This design was run with modified .lib files in place of the original ASAP7 PDK's. Gate delays, capacitances and power were changed (see the excerpt below), so these are not the results of the original ASAP7. The PDK's .lef, .gds and wire RC files are unchanged.

### config.mk
export PLATFORM = asap7
export DESIGN_NAME = sub16_serial
export DESIGN_NICKNAME = d
export VERILOG_FILES = /design/src/rtl/sub16_serial_pkg.sv /design/src/rtl/sub4.sv /design/src/rtl/sub16_serial.sv
export SDC_FILE = /design/constraint.sdc
export NUM_CORES = 1
export LEC_CHECK = 0
export BUFFER_PORTS_ARGS = -buffer_cell BUFx3_ASAP7_75t_R
export CORE_AREA = 2 2 11.1 11.3
export CORNER = WC
export DETAILED_ROUTE_END_ITERATION = 8
export DIE_AREA = 0 0 13.1 13.3
export HOLD_SLACK_MARGIN = 6.0
export PLACE_DENSITY = 0.86
export SLEW_MARGIN = 20
export SYNTH_ARGS = -nofsm -noshare
export SYNTH_HDL_FRONTEND = slang
export SYNTH_SLANG_ARGS = --single-unit
export WC_NLDM_LIB_FILES = /design/modified/asap7sc7p5t_AO_RVT_SS_nldm_211120.lib /design/modified/asap7sc7p5t_INVBUF_RVT_SS_nldm_220122.lib /design/modified/asap7sc7p5t_OA_RVT_SS_nldm_211120.lib /design/modified/asap7sc7p5t_SIMPLE_RVT_SS_nldm_211120.lib /design/modified/asap7sc7p5t_SEQ_RVT_SS_nldm_220123.lib
### constraint.sdc
# times in ps, capacitances in fF
create_clock -name clk -period 996 [get_ports clk]
set_input_delay 149.4 -clock clk [delete_from_list [all_inputs] [get_ports clk]]
set_output_delay 149.4 -clock clk [all_outputs]
set_load 2 [all_outputs]
### src/rtl/sub16_serial_pkg.sv
// -----------------------------------------------------------------------------
// sub16_serial_pkg
// Shared constants for the nibble-serial subtractor:
//   - FSM state encoding (IDLE / BUSY / DONE)
//   - SLICE_BITS: number of operand bits handled per clock cycle
// -----------------------------------------------------------------------------
package sub16_serial_pkg;

    localparam logic [1:0] ST_IDLE = 2'b00;
    localparam logic [1:0] ST_BUSY = 2'b01;
    localparam logic [1:0] ST_DONE = 2'b10;

    localparam int SLICE_BITS = 4;

endpackage : sub16_serial_pkg

### src/rtl/sub4.sv
// -----------------------------------------------------------------------------
// sub4
// Purely combinational 4-bit subtract slice with lookahead borrow.
// Computes d = a - b - bin as a + ~b + ~bin; the borrow-out is the inverse of
// the carry-out of that addition.
// Ports:
//   a    [3:0] in   minuend nibble
//   b    [3:0] in   subtrahend nibble
//   bin        in   borrow from the next-lower slice
//   d    [3:0] out  difference nibble
//   bout       out  borrow into the next-higher slice
// -----------------------------------------------------------------------------
module sub4 (
    input  logic [3:0] a,
    input  logic [3:0] b,
    input  logic       bin,
    output logic [3:0] d,
    output logic       bout
);

    logic [3:0] g;
    logic [3:0] p;
    logic [4:0] c;

    // Generate/propagate of the addition a + ~b.
    assign g = a & ~b;
    assign p = ~(a ^ b);

    // Every carry is expanded directly from g/p/c[0] so no bit waits on the
    // carry of its neighbour.
    assign c[0] = ~bin;
    assign c[1] = g[0] | (p[0] & c[0]);
    assign c[2] = g[1] | (p[1] & g[0]) | (p[1] & p[0] & c[0]);
    assign c[3] = g[2] | (p[2] & g[1]) | (p[2] & p[1] & g[0])
                | (p[2] & p[1] & p[0] & c[0]);
    assign c[4] = g[3] | (p[3] & g[2]) | (p[3] & p[2] & g[1])
                | (p[3] & p[2] & p[1] & g[0])
                | (p[3] & p[2] & p[1] & p[0] & c[0]);

    assign d    = p ^ c[3:0];
    assign bout = ~c[4];

endmodule : sub4

### src/rtl/sub16_serial.sv
// -----------------------------------------------------------------------------
// sub16_serial
// Nibble-serial unsigned subtractor: diff = x - y - bin (mod 2^MAXN), one
// SLICE-bit slice per cycle, LSB slice first, through a single shared sub4.
// Ports:
//   clk        in   rising-edge clock
//   rst_n      in   asynchronous active-low reset
//   start      in   request, honoured only in IDLE or DONE
//   x, y [MAXN] in  minuend / subtrahend, captured with an accepted start
//   bin        in   borrow-in, captured with an accepted start
//   busy       out  high while slices are being processed
//   done       out  one-cycle pulse, result valid
//   diff [MAXN] out difference
//   bout       out  borrow-out (x < y + bin)
//   zero       out  diff == 0
// -----------------------------------------------------------------------------
module sub16_serial
    import sub16_serial_pkg::*;
#(
    parameter int MAXN  = 16,
    parameter int SLICE = SLICE_BITS
) (
    input  logic            clk,
    input  logic            rst_n,
    input  logic            start,
    input  logic [MAXN-1:0] x,
    input  logic [MAXN-1:0] y,
    input  logic            bin,
    output logic            busy,
    output logic            done,
    output logic [MAXN-1:0] diff,
    output logic            bout,
    output logic            zero
);

    localparam int NSL = MAXN / SLICE;
    localparam int CW  = (NSL > 1) ? $clog2(NSL) : 1;
    localparam logic [CW-1:0] LAST = CW'(NSL - 1);

    logic [1:0]      state_q, state_d;
    logic [CW-1:0]   cnt_q, cnt_d;
    logic [MAXN-1:0] xa_q, xa_d;
    logic [MAXN-1:0] yb_q, yb_d;
    logic            brw_q, brw_d;
    logic [MAXN-1:0] diff_q, diff_d;
    logic            bout_q, bout_d;
    logic            zero_q, zero_d;

    int              base;
    logic [SLICE-1:0] slice_a, slice_b, slice_d;
    logic            slice_bout;

    // The counter picks which slice of the latched operands feeds the slice.
    assign base    = int'(cnt_q) * SLICE;
    assign slice_a = xa_q[base +: SLICE];
    assign slice_b = yb_q[base +: SLICE];

    sub4 u_sub4 (
        .a    (slice_a),
        .b    (slice_b),
        .bin  (brw_q),
        .d    (slice_d),
        .bout (slice_bout)
    );

    always_comb begin
        state_d = state_q;
        cnt_d   = cnt_q;
        xa_d    = xa_q;
        yb_d    = yb_q;
        brw_d   = brw_q;
        diff_d  = diff_q;
        bout_d  = bout_q;
        zero_d  = zero_q;

        case (state_q)
            ST_BUSY: begin
                diff_d[base +: SLICE] = slice_d;
                brw_d = slice_bout;
                cnt_d = cnt_q + 1'b1;
                // bout/zero keep the previous result until the final slice
                // lands; zero looks at the whole word including that slice.
                if (cnt_q == LAST) begin
                    state_d = ST_DONE;
                    bout_d  = slice_bout;
                    zero_d  = (diff_d == '0);
                end
            end
            ST_IDLE, ST_DONE: begin
                if (start) begin
                    state_d = ST_BUSY;
                    xa_d    = x;
                    yb_d    = y;
                    brw_d   = bin;
                    cnt_d   = '0;
                end else begin
                    state_d = ST_IDLE;
                end
            end
            default: state_d = ST_IDLE;
        endcase
    end

    always_ff @(posedge clk or negedge rst_n) begin
        if (!rst_n) begin
            state_q <= ST_IDLE;
            cnt_q   <= '0;
            xa_q    <= '0;
            yb_q    <= '0;
            brw_q   <= 1'b0;
            diff_q  <= '0;
            bout_q  <= 1'b0;
            zero_q  <= 1'b0;
        end else begin
            state_q <= state_d;
            cnt_q   <= cnt_d;
            xa_q    <= xa_d;
            yb_q    <= yb_d;
            brw_q   <= brw_d;
            diff_q  <= diff_d;
            bout_q  <= bout_d;
            zero_q  <= zero_d;
        end
    end

    assign busy = (state_q == ST_BUSY);
    assign done = (state_q == ST_DONE);
    assign diff = diff_q;
    assign bout = bout_q;
    assign zero = zero_q;

endmodule : sub16_serial

### asap7_excerpts/config.mk
# From asap7/config.mk (excerpt)
# The design's config.mk overrides what is set with ?=.
export DONT_USE_CELLS          = *x1p*_ASAP7* *xp*_ASAP7*
export DONT_USE_CELLS          += SDF* ICG*
export MIN_ROUTING_LAYER       ?= M2
export MIN_CLK_ROUTING_LAYER   ?= M4
export MAX_ROUTING_LAYER       ?= M7
### asap7_excerpts/tech.lef
# From asap7/lef/asap7_tech_1x_201209.lef (excerpt)
LAYER M1
  TYPE ROUTING ;
  DIRECTION VERTICAL ;
  PITCH 0.036 ;
  WIDTH 0.018 ;
END M1
LAYER M2
  TYPE ROUTING ;
  DIRECTION HORIZONTAL ;
  WIDTH 0.018 ;
  PITCH 0.045 0.036 ;
END M2
LAYER M3
  TYPE ROUTING ;
  DIRECTION VERTICAL ;
  PITCH 0.036 ;
  WIDTH 0.018 ;
END M3
LAYER M4
  TYPE ROUTING ;
  DIRECTION HORIZONTAL ;
  PITCH 0.048 ;
  WIDTH 0.024 ;
END M4
LAYER M5
  TYPE ROUTING ;
  DIRECTION VERTICAL ;
  PITCH 0.048 ;
  WIDTH 0.024 ;
END M5
LAYER M6
  TYPE ROUTING ;
  DIRECTION HORIZONTAL ;
  PITCH 0.064 ;
  WIDTH 0.032 ;
END M6
LAYER M7
  TYPE ROUTING ;
  DIRECTION VERTICAL ;
  PITCH 0.064 ;
  WIDTH 0.032 ;
  TYPE ROUTING ;
  DIRECTION VERTICAL ;
END M7
# From asap7/lef/asap7sc7p5t_28_R_1x_220121a.lef (excerpt)
SITE asap7sc7p5t
  CLASS CORE ;
  SIZE 0.054 BY 0.270 ;
END asap7sc7p5t
### asap7_excerpts/setRC.tcl
# From asap7/setRC.tcl (excerpt)
# Resistance in kohm and capacitance in fF, per um of wire. Final timing uses extracted values instead.
set_layer_rc -layer M2 -resistance 4.62311E-02 -capacitance 1.84542E-01
set_layer_rc -layer M3 -resistance 3.63251E-02 -capacitance 1.53955E-01
set_layer_rc -layer M4 -resistance 2.03083E-02 -capacitance 1.89434E-01
set_layer_rc -layer M5 -resistance 1.93005E-02 -capacitance 1.71593E-01
set_layer_rc -layer M6 -resistance 1.18619E-02 -capacitance 1.76146E-01
set_layer_rc -layer M7 -resistance 1.25311E-02 -capacitance 1.47030E-01
set_wire_rc -signal -resistance 3.23151E-02 -capacitance 1.73323E-01
set_wire_rc -clock -resistance 5.13971E-02 -capacitance 1.44549E-01
### asap7_excerpts/modified/cells.lib
/* Modified .lib (not the original ASAP7 values) */
/* An excerpt, not the whole library; the values are the modified ones that the flow read. Cells:
   for some kinds of gate, the type with the most total area after synthesis of run 1. Some cells of
   the worst setup path after synthesis of run 1 are included. Delay tables are given for some arcs
   of that path, cut to the rows and columns near its slews and loads. Of an arc's conditions, only
   those that set its delay on the path are kept. Further tables are examples, with their first few
   index points only. Units and nominal conditions, the same in each file, are given once. Other
   cells, attributes and tables are omitted. */
/* /design/modified/asap7sc7p5t_AO_RVT_SS_nldm_211120.lib (modified) */
library (asap7sc7p5t_AO_RVT_SS_nldm_211120) {
  delay_model : table_lookup;
  capacitive_load_unit (1,ff);
  leakage_power_unit : "1pW";
  time_unit : "1ps";
  voltage_unit : "1V";
  input_threshold_pct_fall : 50;
  input_threshold_pct_rise : 50;
  nom_voltage : 0.63;
  output_threshold_pct_fall : 50;
  output_threshold_pct_rise : 50;
  slew_lower_threshold_pct_fall : 10;
  slew_lower_threshold_pct_rise : 10;
  slew_upper_threshold_pct_fall : 90;
  slew_upper_threshold_pct_rise : 90;
  lu_table_template (delay_template_7x7_x1) {
    variable_1 : input_net_transition;
    variable_2 : total_output_net_capacitance;
  }
  power_lut_template (power_template_7x7_x1) {
    variable_1 : input_transition_time;
    variable_2 : total_output_net_capacitance;
  }
  cell (AO21x1_ASAP7_75t_R) {
    area : 0.08748;
    leakage_power () {
      value : 1308.37;
    }
    pin (Y) {
      direction : output;
      function : "(A1 * A2) + (B)";
      max_capacitance : 46.08;
      timing () {
        related_pin : "B";
        timing_sense : positive_unate;
        timing_type : combinational;
        when : "(!A1 * A2)";
        cell_fall (delay_template_7x7_x1) {
          index_1 ("5, 10, 20");
          index_2 ("0.72, 1.44");
          values ( \
            "33.4845, 38.4434", \
            "34.8355, 39.7806", \
            "37.3437, 42.3012" \
          );
        }
      }
      internal_power () {
        related_pin : "B";
        when : "(!A1 * !A2)";
        rise_power (power_template_7x7_x1) {
          index_1 ("5, 10, 20");
          index_2 ("0.72, 1.44");
          values ( \
            "0.0619255, 0.063957", \
            "0.0601318, 0.0622418", \
            "0.0568337, 0.0587007" \
          );
        }
      }
    }
    pin (A1) {
      direction : input;
      capacitance : 0.674003;
    }
    pin (A2) {
      direction : input;
      capacitance : 0.69201;
    }
    pin (B) {
      direction : input;
      capacitance : 0.693175;
    }
  }
}
/* /design/modified/asap7sc7p5t_INVBUF_RVT_SS_nldm_220122.lib (modified) */
library (asap7sc7p5t_INVBUF_RVT_SS_nldm_211120) {
  lu_table_template (delay_template_7x7_x1) {
    variable_1 : input_net_transition;
    variable_2 : total_output_net_capacitance;
  }
  cell (BUFx2_ASAP7_75t_R) {
    area : 0.0729;
    leakage_power () {
      value : 2376.23;
    }
    pin (Y) {
      direction : output;
      function : "A";
      max_capacitance : 92.16;
      timing () {
        related_pin : "A";
        timing_sense : positive_unate;
        timing_type : combinational;
        cell_fall (delay_template_7x7_x1) {
          index_1 ("20, 40");
          index_2 ("5.76, 11.52, 23.04");
          values ( \
            "45.5072, 60.0092, 88.1342", \
            "52.5143, 66.8659, 94.9252" \
          );
        }
      }
    }
    pin (A) {
      direction : input;
      capacitance : 0.501435;
    }
  }
  cell (INVx1_ASAP7_75t_R) {
    area : 0.04374;
    leakage_power () {
      value : 813.232;
    }
    pin (Y) {
      direction : output;
      function : "!A";
      max_capacitance : 46.08;
      timing () {
        related_pin : "A";
        timing_sense : negative_unate;
        timing_type : combinational;
        cell_rise (delay_template_7x7_x1) {
          index_1 ("40, 80, 160, 320");
          index_2 ("0.72, 1.44");
          values ( \
            "19.5627, 26.0214", \
            "25.928, 34.9215", \
            "33.9599, 46.4252", \
            "44.1558, 61.3073" \
          );
        }
      }
    }
    pin (A) {
      direction : input;
      capacitance : 0.781334;
    }
  }
}
/* /design/modified/asap7sc7p5t_OA_RVT_SS_nldm_211120.lib (modified) */
library (asap7sc7p5t_OA_RVT_SS_nldm_211120) {
  lu_table_template (delay_template_7x7_x1) {
    variable_1 : input_net_transition;
    variable_2 : total_output_net_capacitance;
  }
  cell (OA21x2_ASAP7_75t_R) {
    area : 0.10206;
    leakage_power () {
      value : 2820.12;
    }
    pin (Y) {
      direction : output;
      function : "(A1 * B) + (A2 * B)";
      max_capacitance : 92.16;
      timing () {
        related_pin : "B";
        timing_sense : positive_unate;
        timing_type : combinational;
        when : "(A1 * !A2)";
        cell_fall (delay_template_7x7_x1) {
          index_1 ("10, 20");
          index_2 ("1.44, 2.88, 5.76");
          values ( \
            "18.1172, 21.1681, 26.4253", \
            "20.6587, 23.7126, 28.9771" \
          );
        }
      }
    }
    pin (A1) {
      direction : input;
      capacitance : 0.533525;
    }
    pin (A2) {
      direction : input;
      capacitance : 0.564641;
    }
    pin (B) {
      direction : input;
      capacitance : 0.552872;
    }
  }
}
/* /design/modified/asap7sc7p5t_SIMPLE_RVT_SS_nldm_211120.lib (modified) */
library (asap7sc7p5t_SIMPLE_RVT_SS_nldm_211120) {
  lu_table_template (delay_template_7x7_x1) {
    variable_1 : input_net_transition;
    variable_2 : total_output_net_capacitance;
  }
  power_lut_template (power_template_7x7_x1) {
    variable_1 : input_transition_time;
    variable_2 : total_output_net_capacitance;
  }
  cell (AND2x2_ASAP7_75t_R) {
    area : 0.08748;
    leakage_power () {
      value : 2100.37;
    }
    pin (Y) {
      direction : output;
      function : "(A * B)";
      max_capacitance : 92.16;
    }
    pin (A) {
      direction : input;
      capacitance : 0.496721;
    }
    pin (B) {
      direction : input;
      capacitance : 0.544331;
    }
  }
  cell (AND4x1_ASAP7_75t_R) {
    area : 0.10206;
    pin (Y) {
      direction : output;
      function : "(A * B * C * D)";
      max_capacitance : 46.08;
      timing () {
        related_pin : "D";
        timing_sense : positive_unate;
        timing_type : combinational;
        cell_rise (delay_template_7x7_x1) {
          index_1 ("10, 20");
          index_2 ("0.72, 1.44");
          values ( \
            "32.949, 37.76", \
            "34.3568, 39.1804" \
          );
        }
      }
    }
    pin (A) {
      direction : input;
      capacitance : 0.613898;
    }
    pin (B) {
      direction : input;
      capacitance : 0.567145;
    }
    pin (C) {
      direction : input;
      capacitance : 0.563113;
    }
    pin (D) {
      direction : input;
      capacitance : 0.584394;
    }
  }
  cell (FAx1_ASAP7_75t_R) {
    area : 0.20412;
    leakage_power () {
      value : 2931.55;
    }
    pin (CON) {
      direction : output;
      function : "(!A * !B) + (!A * !CI) + (!B * !CI)";
      max_capacitance : 46.08;
    }
    pin (SN) {
      direction : output;
      function : "(A * B * !CI) + (A * !B * CI) + (!A * B * CI) + (!A * !B * !CI)";
      max_capacitance : 46.08;
      timing () {
        related_pin : "CI";
        timing_sense : non_unate;
        timing_type : combinational;
        cell_fall (delay_template_7x7_x1) {
          index_1 ("80, 160");
          index_2 ("2.88, 5.76");
          values ( \
            "166.604, 265.544", \
            "193.556, 293.719" \
          );
        }
      }
    }
    pin (A) {
      direction : input;
      capacitance : 1.71505;
    }
    pin (B) {
      direction : input;
      capacitance : 1.87657;
    }
    pin (CI) {
      direction : input;
      capacitance : 1.42402;
    }
  }
  cell (NAND2x1_ASAP7_75t_R) {
    area : 0.08748;
    leakage_power () {
      value : 1805.22;
    }
    pin (Y) {
      direction : output;
      function : "(!A) + (!B)";
      max_capacitance : 46.08;
      timing () {
        related_pin : "A";
        timing_sense : negative_unate;
        timing_type : combinational;
        cell_rise (delay_template_7x7_x1) {
          index_1 ("5, 10, 20");
          index_2 ("0.72, 1.44");
          values ( \
            "11.775, 15.5087", \
            "13.0684, 16.8342", \
            "15.8513, 19.5942" \
          );
        }
      }
    }
    pin (A) {
      direction : input;
      capacitance : 0.897152;
    }
    pin (B) {
      direction : input;
      capacitance : 0.896711;
    }
  }
  cell (NOR2x1_ASAP7_75t_R) {
    area : 0.08748;
    leakage_power () {
      value : 1866.49;
    }
    pin (Y) {
      direction : output;
      function : "(!A * !B)";
      max_capacitance : 46.08;
      timing () {
        related_pin : "A";
        timing_sense : negative_unate;
        timing_type : combinational;
        cell_rise (delay_template_7x7_x1) {
          index_1 ("5, 10");
          index_2 ("0.72, 1.44, 2.88");
          values ( \
            "15.897, 21.1981, 31.6846", \
            "17.7576, 23.098, 33.6276" \
          );
        }
      }
      internal_power () {
        related_pin : "B";
        rise_power (power_template_7x7_x1) {
          index_1 ("5, 10");
          index_2 ("0.72, 1.44, 2.88");
          values ( \
            "0.107438, 0.109001, 0.10986", \
            "0.104557, 0.106433, 0.108002" \
          );
        }
      }
    }
    pin (A) {
      direction : input;
      capacitance : 1.13765;
    }
    pin (B) {
      direction : input;
      capacitance : 1.15634;
    }
  }
  cell (OR2x2_ASAP7_75t_R) {
    area : 0.08748;
    leakage_power () {
      value : 3168.51;
    }
    pin (Y) {
      direction : output;
      function : "(A) + (B)";
      max_capacitance : 92.16;
      timing () {
        related_pin : "B";
        timing_sense : positive_unate;
        timing_type : combinational;
        cell_fall (delay_template_7x7_x1) {
          index_1 ("10, 20, 40");
          index_2 ("1.44, 2.88, 5.76");
          values ( \
            "28.0579, 32.1311, 38.8467", \
            "30.26, 34.3428, 41.0597", \
            "35.1282, 39.1787, 45.86" \
          );
        }
      }
    }
    pin (A) {
      direction : input;
      capacitance : 0.510877;
    }
    pin (B) {
      direction : input;
      capacitance : 0.525767;
    }
  }
  cell (TIEHIx1_ASAP7_75t_R) {
    area : 0.04374;
    leakage_power () {
      value : 1.61378;
    }
    pin (H) {
      direction : output;
      function : "1";
    }
  }
}
/* /design/modified/asap7sc7p5t_SEQ_RVT_SS_nldm_220123.lib (modified) */
library (asap7sc7p5t_SEQ_RVT_SS_nldm_220123) {
  lu_table_template (delay_template_7x7) {
    variable_1 : input_net_transition;
    variable_2 : total_output_net_capacitance;
  }
  power_lut_template (passive_power_template_7x1) {
    variable_1 : input_transition_time;
  }
  cell (DFFASRHQNx1_ASAP7_75t_R) {
    area : 0.37908;
    leakage_power () {
      value : 4845.31;
    }
    pin (QN) {
      direction : output;
      function : "IQN";
      max_capacitance : 46.08;
      timing () {
        related_pin : "CLK";
        timing_sense : non_unate;
        timing_type : rising_edge;
        cell_fall (delay_template_7x7) {
          index_1 ("5, 10, 20");
          index_2 ("1.44, 2.88");
          values ( \
            "95.9773, 111.167", \
            "97.9602, 113.153", \
            "101.896, 117.093" \
          );
        }
      }
    }
    pin (CLK) {
      direction : input;
      capacitance : 0.420963;
      internal_power () {
        when : "(!D * !RESETN * !SETN * !QN)";
        rise_power (passive_power_template_7x1) {
          index_1 ("5, 10");
          values ( \
            "0.116747, 0.115883" \
          );
        }
      }
    }
    pin (D) {
      direction : input;
      capacitance : 0.511977;
    }
    pin (RESETN) {
      direction : input;
      capacitance : 0.682904;
    }
    pin (SETN) {
      direction : input;
      capacitance : 0.995618;
    }
    ff (IQN,IQNN) {
      clear : "!SETN";
      clocked_on : "CLK";
      next_state : "!D";
      preset : "!RESETN";
    }
  }
}
The following results are with the modified .lib, not the original.
---- Cells and area after synthesis of run 1, for the excerpt's cell types ----
instances and area
  library cell                   number  total area (µm²)
  DFFASRHQNx1                    55      20.849
  AO21x1                         48      4.199
  NOR2x1                         35      3.062
  NAND2x1                        26      2.274
  OA21x2                         18      1.837
  INVx1                          35      1.531
  AND2x2                         17      1.487
  BUFx2                          13      0.948
  OR2x2                          6       0.525
  FAx1                           2       0.408
  AND4x1                         2       0.204
  TIEHIx1                        1       0.044
  types not in the excerpt (24)  63      9.040
  all cells                      321     46.408

---- Slew, load and delay along the worst setup path after synthesis of run 1 ----
OpenSTA, ideal clock, no wires.
launch
  path type ............................... register to register
  clock arrival at the launching flip-flop .. 0.0 ps
arc by arc
  library cell  pins     edge in and out  slew at the input (ps)  fanout  output load (fF)  cell delay (ps)
  DFFASRHQNx1   CLK->QN  rise->fall       0.0                     1       2.15              101.5
  BUFx12f       A->Y     fall->fall       56.1                    6       8.71              41.8
  BUFx3         A->Y     fall->fall       17.0                    10      7.03              40.2
  BUFx2         A->Y     fall->fall       30.5                    10      6.05              49.9
  AND2x2        B->Y     fall->fall       37.0                    1       0.69              27.7
  AO21x1        B->Y     fall->fall       9.5                     1       0.52              33.4
  OR2x2         B->Y     fall->fall       15.4                    1       0.55              26.7
  OA21x2        B->Y     fall->fall       10.5                    1       1.42              18.2
  FAx1          CI->CON  fall->rise       12.2                    3       2.79              65.4
  FAx1          CI->SN   rise->fall       129.3                   6       3.76              213.8
  INVx1         A->Y     fall->rise       154.3                   2       1.07              39.3
  AND3x1        C->Y     rise->rise       50.9                    1       0.52              30.5
  AND5x1        E->Y     rise->rise       13.8                    1       0.58              44.2
  AND4x1        D->Y     rise->rise       17.8                    1       0.55              32.9
  OA21x2        B->Y     rise->rise       15.3                    1       0.50              20.6
  OA211x2       A2->Y    rise->rise       8.7                     1       0.51              23.2
end of the path
  arrival time ............................ 809.3 ps
  data required time ...................... 960.3 ps
  slack ................................... 151.0 ps

The following results are with the modified .lib, not the original.
==> results.cfg, run 1 <==
[flow_run]
drv.max_cap_violation_count = 0

[worst_setup_path]
startpoint_type = flop
timing.critical_path.arrival_ps = 920
cp_cell_sequence = BUFx6f -> AND2x2 -> AO21x1 -> OR2x2 -> OA21x2 -> FAx1 -> FAx1 -> BUFx2 -> BUFx2 -> NAND2x1 -> AO32x1 -> AO32x1 -> AND4x1 -> OA21x2 -> OA211x2
cp_data_required_time_ps = 1058
critical-path-top-delay-family = adder cells
critPathMaxFanout = 32
critical-path-slowest-cell = FAx1
critical_path.n_buffers_inverters = 3
path_class = reg2reg
endpoint_kind = flop
timing.critical_path.slowest_cell_delay_ps = 159

[layout]
fill_cells = 434
n_antenna_cell = 0
utilization_pct = 69.19
post_route_cells_drive_above_1_share_pct = 33.49
design.final.nets = 464
area.growth.synth_to_final_pct = 19.79

[sta]
finalWorstSetupSlack_ps = 138.0
final_critical_path_share_of_the_clock_period_pct = 86.15
hold_viol_final = 0
finalWorstPathRequiredPeriod_ps = 858.0
fin_skew_ps = 9.720
max_slew_margin_pct = 25.45
final-setup-viol-count = 0
tightest_slew_ps = 238.6
rsz0062_at_grt = no
tns_ps = 0
achievable-frequency_ghz = 1.165
slew_violations = 0

[synth]
synth-warning-count = 1
largest_family_of_logic_cells_by_synthesized_area = compound AO/OA/AOI/OAI gates
synth-xor-area-share_pct = 0
post_synth.cell_area_avg_um2 = 0.1446
synth.ff_latch_count = 55
number_of_unique_standard_cell_types_used_by_synthesis = 36
portion_of_synthesized_cell_area_occupied_by_the_leading_cell_type_pct = 44.93
synth-main-ff-cell = DFFASRHQNx1
synth.yosys.seq_area_share_pct = 44.93
synth_area_leader_cell = DFFASRHQNx1
synth_cells = 321
ys_top_cells_by_count = DFFASRHQNx1 (55), AO21x1 (48), INVx1 (35), NOR2x1 (35), NAND2x1 (26)
synthesis.area_um2 = 46.41
synthSimpleGateAreaFrac_pct = 18.82
synth_most_common_cell = DFFASRHQNx1
async_flop_share_pct = 100.0
synth.top_cells.by_area = DFFASRHQNx1 (45%), AO21x1 (9.0%), NOR2x1 (6.6%)
post_synth_fa_ha_maj_area_fraction_pct = 1.445
synth_compound_gate_area_share_pct = 26.92

[clocking]
cts-hold-fix-buffers = 0
clock_latency_of_the_later_clocked_register_in_the_worst_skew_pair_ps = 88
htree_num_levels = 2
postCtsResizedCells = 0
cts_buffers = 5
cts_setup_buffers = 0
clock-sinks = 55
cts_tree = built
cts_root_buffer = BUFx2
worst_setup_hold_path_clk_slew_ps = 74
cts_max_path_buffers = 2

[global_routing]
global_route_total_usage_across_every_layer_pct = 6.416
number_of_global_route_vias_before_repair = 3092
grt_start_max_net_pins = 56
grt_overflow_total = 0
grt_pass1_wl_mm = 1.493

[placed_design]
gp_routability_congestion = 0.5480
port_buffer_cells = 55
post_dp_hpwl_um = 697.3
place_worst_setup_slack_ps = 131.3

[power_and_ir_drop]
power.switching_mw = 0.1721
total_leakage_power_nw = 580.1
power.share.clock_pct = 8.6
switching_share_pct = 54.93
internal-power_mw = 0.1406
sequentialPowerShare_pct = 24.1
report.power.total_mw = 0.3134
max-vdd-ir-drop_mv = 2.087
share_comb_of_total_power_pct = 67.4
power_density_mw_per_mm2 = 5637

[die]
rows = 33
initial_utilization_pct = 57.76
core_region_area_um2 = 80.35
die_area_um2 = 174.2
dieWidth_um = 13.10
boundaryPins = 56
dieHeight_um = 13.30

[detailed_routing]
via_per_inst = 6.542
routed-via-count = 3225
drt_drc_violations_left = 0
avgRoutedWirePerCell_um = 1.844
drtIter0Drc = 158
drtAntennaViolNets = 0
detailed_route_wl_um = 909
firstDrtPassIters = 4

[outcome]
run_status = completed

[min_path]
timing.hold.worst.class = in2async
[worst reg2reg max path, stage delays in order, from the launching register on]
cell and delay [ps]:
DFFASRHQNx1 149, BUFx6f 68, AND2x2 36, AO21x1 34, OR2x2 27, OA21x2 19, FAx1 71, FAx1 160
BUFx2 63, BUFx2 35, NAND2x1 14, AO32x1 41, AO32x1 42, AND4x1 32, OA21x2 21, OA211x2 24
[final cells by class]
cell class | count | area, µm² | area share, %
tie cells | 55 | 2.406 | 4.327
multi-input cells | 209 | 21.90 | 39.39
inverters | 37 | 1.706 | 3.068
well taps | 66 | 1.925 | 3.462
clock buffers | 8 | 0.9769 | 1.757
flip-flops and latches | 55 | 20.85 | 37.50
repair buffers | 63 | 5.832 | 10.49
[placed cells by master, fill, tap and decap left out, types with 3 or more instances in the layout]
cell         instances
AO32x1               3
BUFx10               3
BUFx2                9
TIEHIx1             55
OR3x1                5
DFFASRHQNx1         55
OA211x2             12
INVx1               35
NAND2x1             26
AO21x1              48
AO211x2              8
AOI211x1             6
BUFx3               56
OR2x2                6
AND2x2              17
NOR2x1              35
OAI21x1              3
OA21x2              18
[state kept, by name (all words and copies together), names as in the netlist]
signal   flops
bout         1
brw_q        1
cnt_q        2
diff        16
state_q      2
xa_q        16
yb_q        16
zero         1
[kinds of logic (layout without fill, tap and decap cells)]
| kind of cell | Yosys count | count (layout) |
|---|---|---|
| flops | 55 | 55 |
| compound gates | 108 | 108 |
| simple gates | 97 | 97 |
| fa+ha+maj | 4 | 4 |
| buf+inv | 56 | 108 |
| other cells | 1 | 55 |
[power by group through the flow]
stage / combinational (mW) / clock [mW] / sequential [mW]
after floorplan: 0.180 / 0 / 0.0705
after global placement: 0.201 / 0 / 0.0756
after detailed placement: 0.205 / 0 / 0.0761
after CTS: 0.206 / 0.0271 / 0.0754
after global routing: 0.223 / 0.0284 / 0.0774
final: 0.211 / 0.0269 / 0.0754
[stage by stage]
stage                     std cells  hold WS [ps]  area [µm²]
after floorplan                 375         99.37       48.77
after global placement          481         101.2       53.98
after detailed placement        481         103.0       53.98
after CTS                       489         73.63       54.95
after global routing            493         33.73       55.59
final                           493         38.18       55.59
[worst paths after layout]
kind	start	endpoint	slack [ps]	depth (start not counted)
worst min-delay path	rst_n	diff[10]$_DFFE_PN0P_	38	1
worst max register to register	cnt_q[0]$_DFFE_PN0P_	zero$_DFFE_PN0P_	138	15
min in group clk	y[15]	yb_q[15]$_DFFE_PN0P_	74	2
worst max-delay path	cnt_q[0]$_DFFE_PN0P_	zero$_DFFE_PN0P_	138	15
worst min register to register	bout$_DFFE_PN0P_	bout$_DFFE_PN0P_	98	2
max in group asynchronous	rst_n	xa_q[6]$_DFFE_PN0P_	816	3
[per-layer routing]
metal,part of all wire (%),global-route usage [%],wire length (µm),up-vias
M7,0,0,0,-
M6,0,0,0,0
M5,2.8,1.543,25,0
M4,11,2.625,101,32
M3,50,13.04,459,194
M2,36,14.09,323,1773
M1,-,-,-,1226
Power figures use the tool's default switching activity.
==> run 2: changes to the inputs <==
--- a/config.mk
+++ b/config.mk
@@ -12,5 +12,5 @@
 export DIE_AREA = 0 0 13.1 13.3
 export HOLD_SLACK_MARGIN = 6.0
-export PLACE_DENSITY = 0.86
+export PLACE_DENSITY = 0.83
 export SLEW_MARGIN = 20
 export SYNTH_ARGS = -nofsm -noshare
==> constraint.sdc (replaced) <==
# times in ps, capacitances in fF
create_clock -name clk -period 996 [get_ports clk]
set_input_delay 249 -clock clk [delete_from_list [all_inputs] [get_ports clk]]
set_output_delay 249 -clock clk [all_outputs]
set_load 2 [all_outputs]
The following results are with the modified .lib, not the original.
==> results.cfg, run 2 (synthesis gave the netlist of run 1 again) <==
[worst_setup_path]
critical-path-slowest-cell = DFFASRHQNx1
regToRegStartpoint = cnt_q[0]$_DFFE_PN0P_
rrSetupSlack_ps = 165
timing.critical_path.slowest_cell_delay_ps = 183
timing.critical_path.arrival_ps = 891
startpoint_type = flop
cp_data_required_time_ps = 1056
cp_cell_sequence = INVx5 -> AO21x1 -> OR2x2 -> OA21x2 -> FAx1 -> FAx1 -> BUFx2 -> NAND2x1 -> AO32x1 -> AO32x1 -> AND4x1 -> OA21x2 -> OA211x2
critical-path-top-delay-family = adder cells
reg2regPathDepth = 13
path_class = reg2reg
endpoint_kind = flop
critical_path.n_buffers_inverters = 2
critPathMaxFanout = 18
r2r-end = zero$_DFFE_PN0P_

[placed_design]
post_dp_cell_area_um2 = 54.05
port_buffer_cells = 55
gp_routability_congestion = 0.5449
post_dp_hpwl_um = 693.3
place_worst_setup_slack_ps = 192.5

[detailed_routing]
m3_wirelength_um = 441
detailed_route_wl_um = 901
routed-via-count = 3191
wl_m4_um = 97
drt-m2-wl_um = 333
firstDrtPassIters = 4
drt_drc_violations_left = 0
drtIter0Drc = 69
avgRoutedWirePerCell_um = 1.820
via_per_inst = 6.446
drtAntennaViolNets = 0

[layout]
design.final.nets = 466
fill_cells = 430
layout_commonest_cell = BUFx3
layout.area.seq_um2 = 20.85
n_antenna_cell = 0
layout.cell_area.non_filler_um2 = 56.05
area.growth.synth_to_final_pct = 20.77
mostFrequentLayoutCells = BUFx3 (56), DFFASRHQNx1 (55), TIEHIx1 (55)
post_route_cells_drive_above_1_share_pct = 33.80
multiInputGateArea_um2 = 21.90

[sta]
finalWorstPathRequiredPeriod_ps = 830.8
tightest_slew_ps = 200.7
slew_violations = 0
hold-worst-slack_ps = 98.09
max_slew_margin_pct = 37.29
finalWorstSetupSlack_ps = 165.2
fin_skew_ps = 9.451
achievable-frequency_ghz = 1.204
final_critical_path_share_of_the_clock_period_pct = 83.41
hold_viol_final = 0
rsz0062_at_grt = no
tns_ps = 0
final-setup-viol-count = 0

[global_routing]
grt_overflow_total = 0
grt_pass1_wl_mm = 1.469
number_of_global_route_vias_before_repair = 3035
grt_start_max_net_pins = 56
global_route_total_usage_across_every_layer_pct = 6.341

[min_path]
timing.hold.worst.class = reg2reg
timing.hold.worst.start = bout$_DFFE_PN0P_
worst_hold_path.endpoint = bout$_DFFE_PN0P_
hold_path_depth = 2

[die]
rows = 33
boundaryPins = 56
core_region_area_um2 = 80.35
dieHeight_um = 13.30
dieWidth_um = 13.10
die_area_um2 = 174.2
initial_utilization_pct = 57.76

[clocking]
cts_max_path_buffers = 2
cts-hold-fix-buffers = 0
clock-sinks = 55
cts_tree = built
htree_num_levels = 2
cts_root_buffer = BUFx2
clock_latency_of_the_later_clocked_register_in_the_worst_skew_pair_ps = 86
postCtsResizedCells = 0
cts_setup_buffers = 0
worst_setup_hold_path_clk_slew_ps = 71
cts_buffers = 5

[power_and_ir_drop]
internal-power_mw = 0.1412
max-vdd-ir-drop_mv = 1.801
total_leakage_power_nw = 599.1
share_comb_of_total_power_pct = 67.7
report.power.total_mw = 0.3153
switching_share_pct = 55.02
power_density_mw_per_mm2 = 5626
power.share.clock_pct = 8.3
power.switching_mw = 0.1735
sequentialPowerShare_pct = 24.0

[outcome]
run_status = completed

[flow_run]
drv.max_cap_violation_count = 0
## run 2: layer usage
| metal | global-route usage (%) | part of all wire [%] | vias to the layer above |
|---|---|---|---|
| M1 | - | - | 1230 |
| M2 | 13.93 | 37 | 1732 |
| M3 | 12.66 | 49 | 191 |
| M4 | 2.811 | 11 | 36 |
| M5 | 1.635 | 3.1 | 2 |
| M6 | 0 | 0 | 0 |
| M7 | 0 | 0 | - |
## run 2: worst min-delay path, delay by kind of cell (launching register included)
kind                   cells  cell delay, ps
buffers and inverters      1              18
AOI/OAI and AO/OA          1              24
DFF                        1              98
## run 2: layout make-up
type                            count  share of cell area [%]
Inverter                           37                   3.044
Tie cell                           55                   4.292
Tap cell                           66                   3.434
Clock buffer                        8                   1.743
Sequential cell                    55                   37.20
Timing Repair Buffer               65                   11.21
Multi-Input combinational cell    209                   39.07
## run 2: power by group through the flow
| stage | clock network, mW | registers (mW) | logic (mW) |
|---|---|---|---|
| after floorplan | 0 | 0.0705 | 0.180 |
| after global placement | 0 | 0.0761 | 0.200 |
| after detailed placement | 0 | 0.0762 | 0.210 |
| after CTS | 0.0265 | 0.0756 | 0.211 |
| after global routing | 0.0278 | 0.0776 | 0.225 |
| final | 0.0261 | 0.0757 | 0.214 |
## run 2: stage by stage
step / instances / util (%)
6_report: 495 / 69.75
3_5_place_dp: 483 / 67.27
5_1_grt: 495 / 69.75
4_1_cts: 491 / 68.48
2_1_floorplan: 375 / -
3_3_place_gp: 481 / 67.08
## run 2: worst max-delay path by stage
stage                               from               end  slack [ps]  cells past startpoint
floorplan           cnt_q[0]$_DFFE_PN0P_  zero$_DFFE_PN0P_         151                     15
global route        cnt_q[0]$_DFFE_PN0P_  zero$_DFFE_PN0P_         137                     13
finish              cnt_q[0]$_DFFE_PN0P_  zero$_DFFE_PN0P_         165                     13
global placement    cnt_q[0]$_DFFE_PN0P_  zero$_DFFE_PN0P_         120                     12
CTS                 cnt_q[0]$_DFFE_PN0P_  zero$_DFFE_PN0P_         164                     13
detailed placement  cnt_q[0]$_DFFE_PN0P_  zero$_DFFE_PN0P_         193                     13
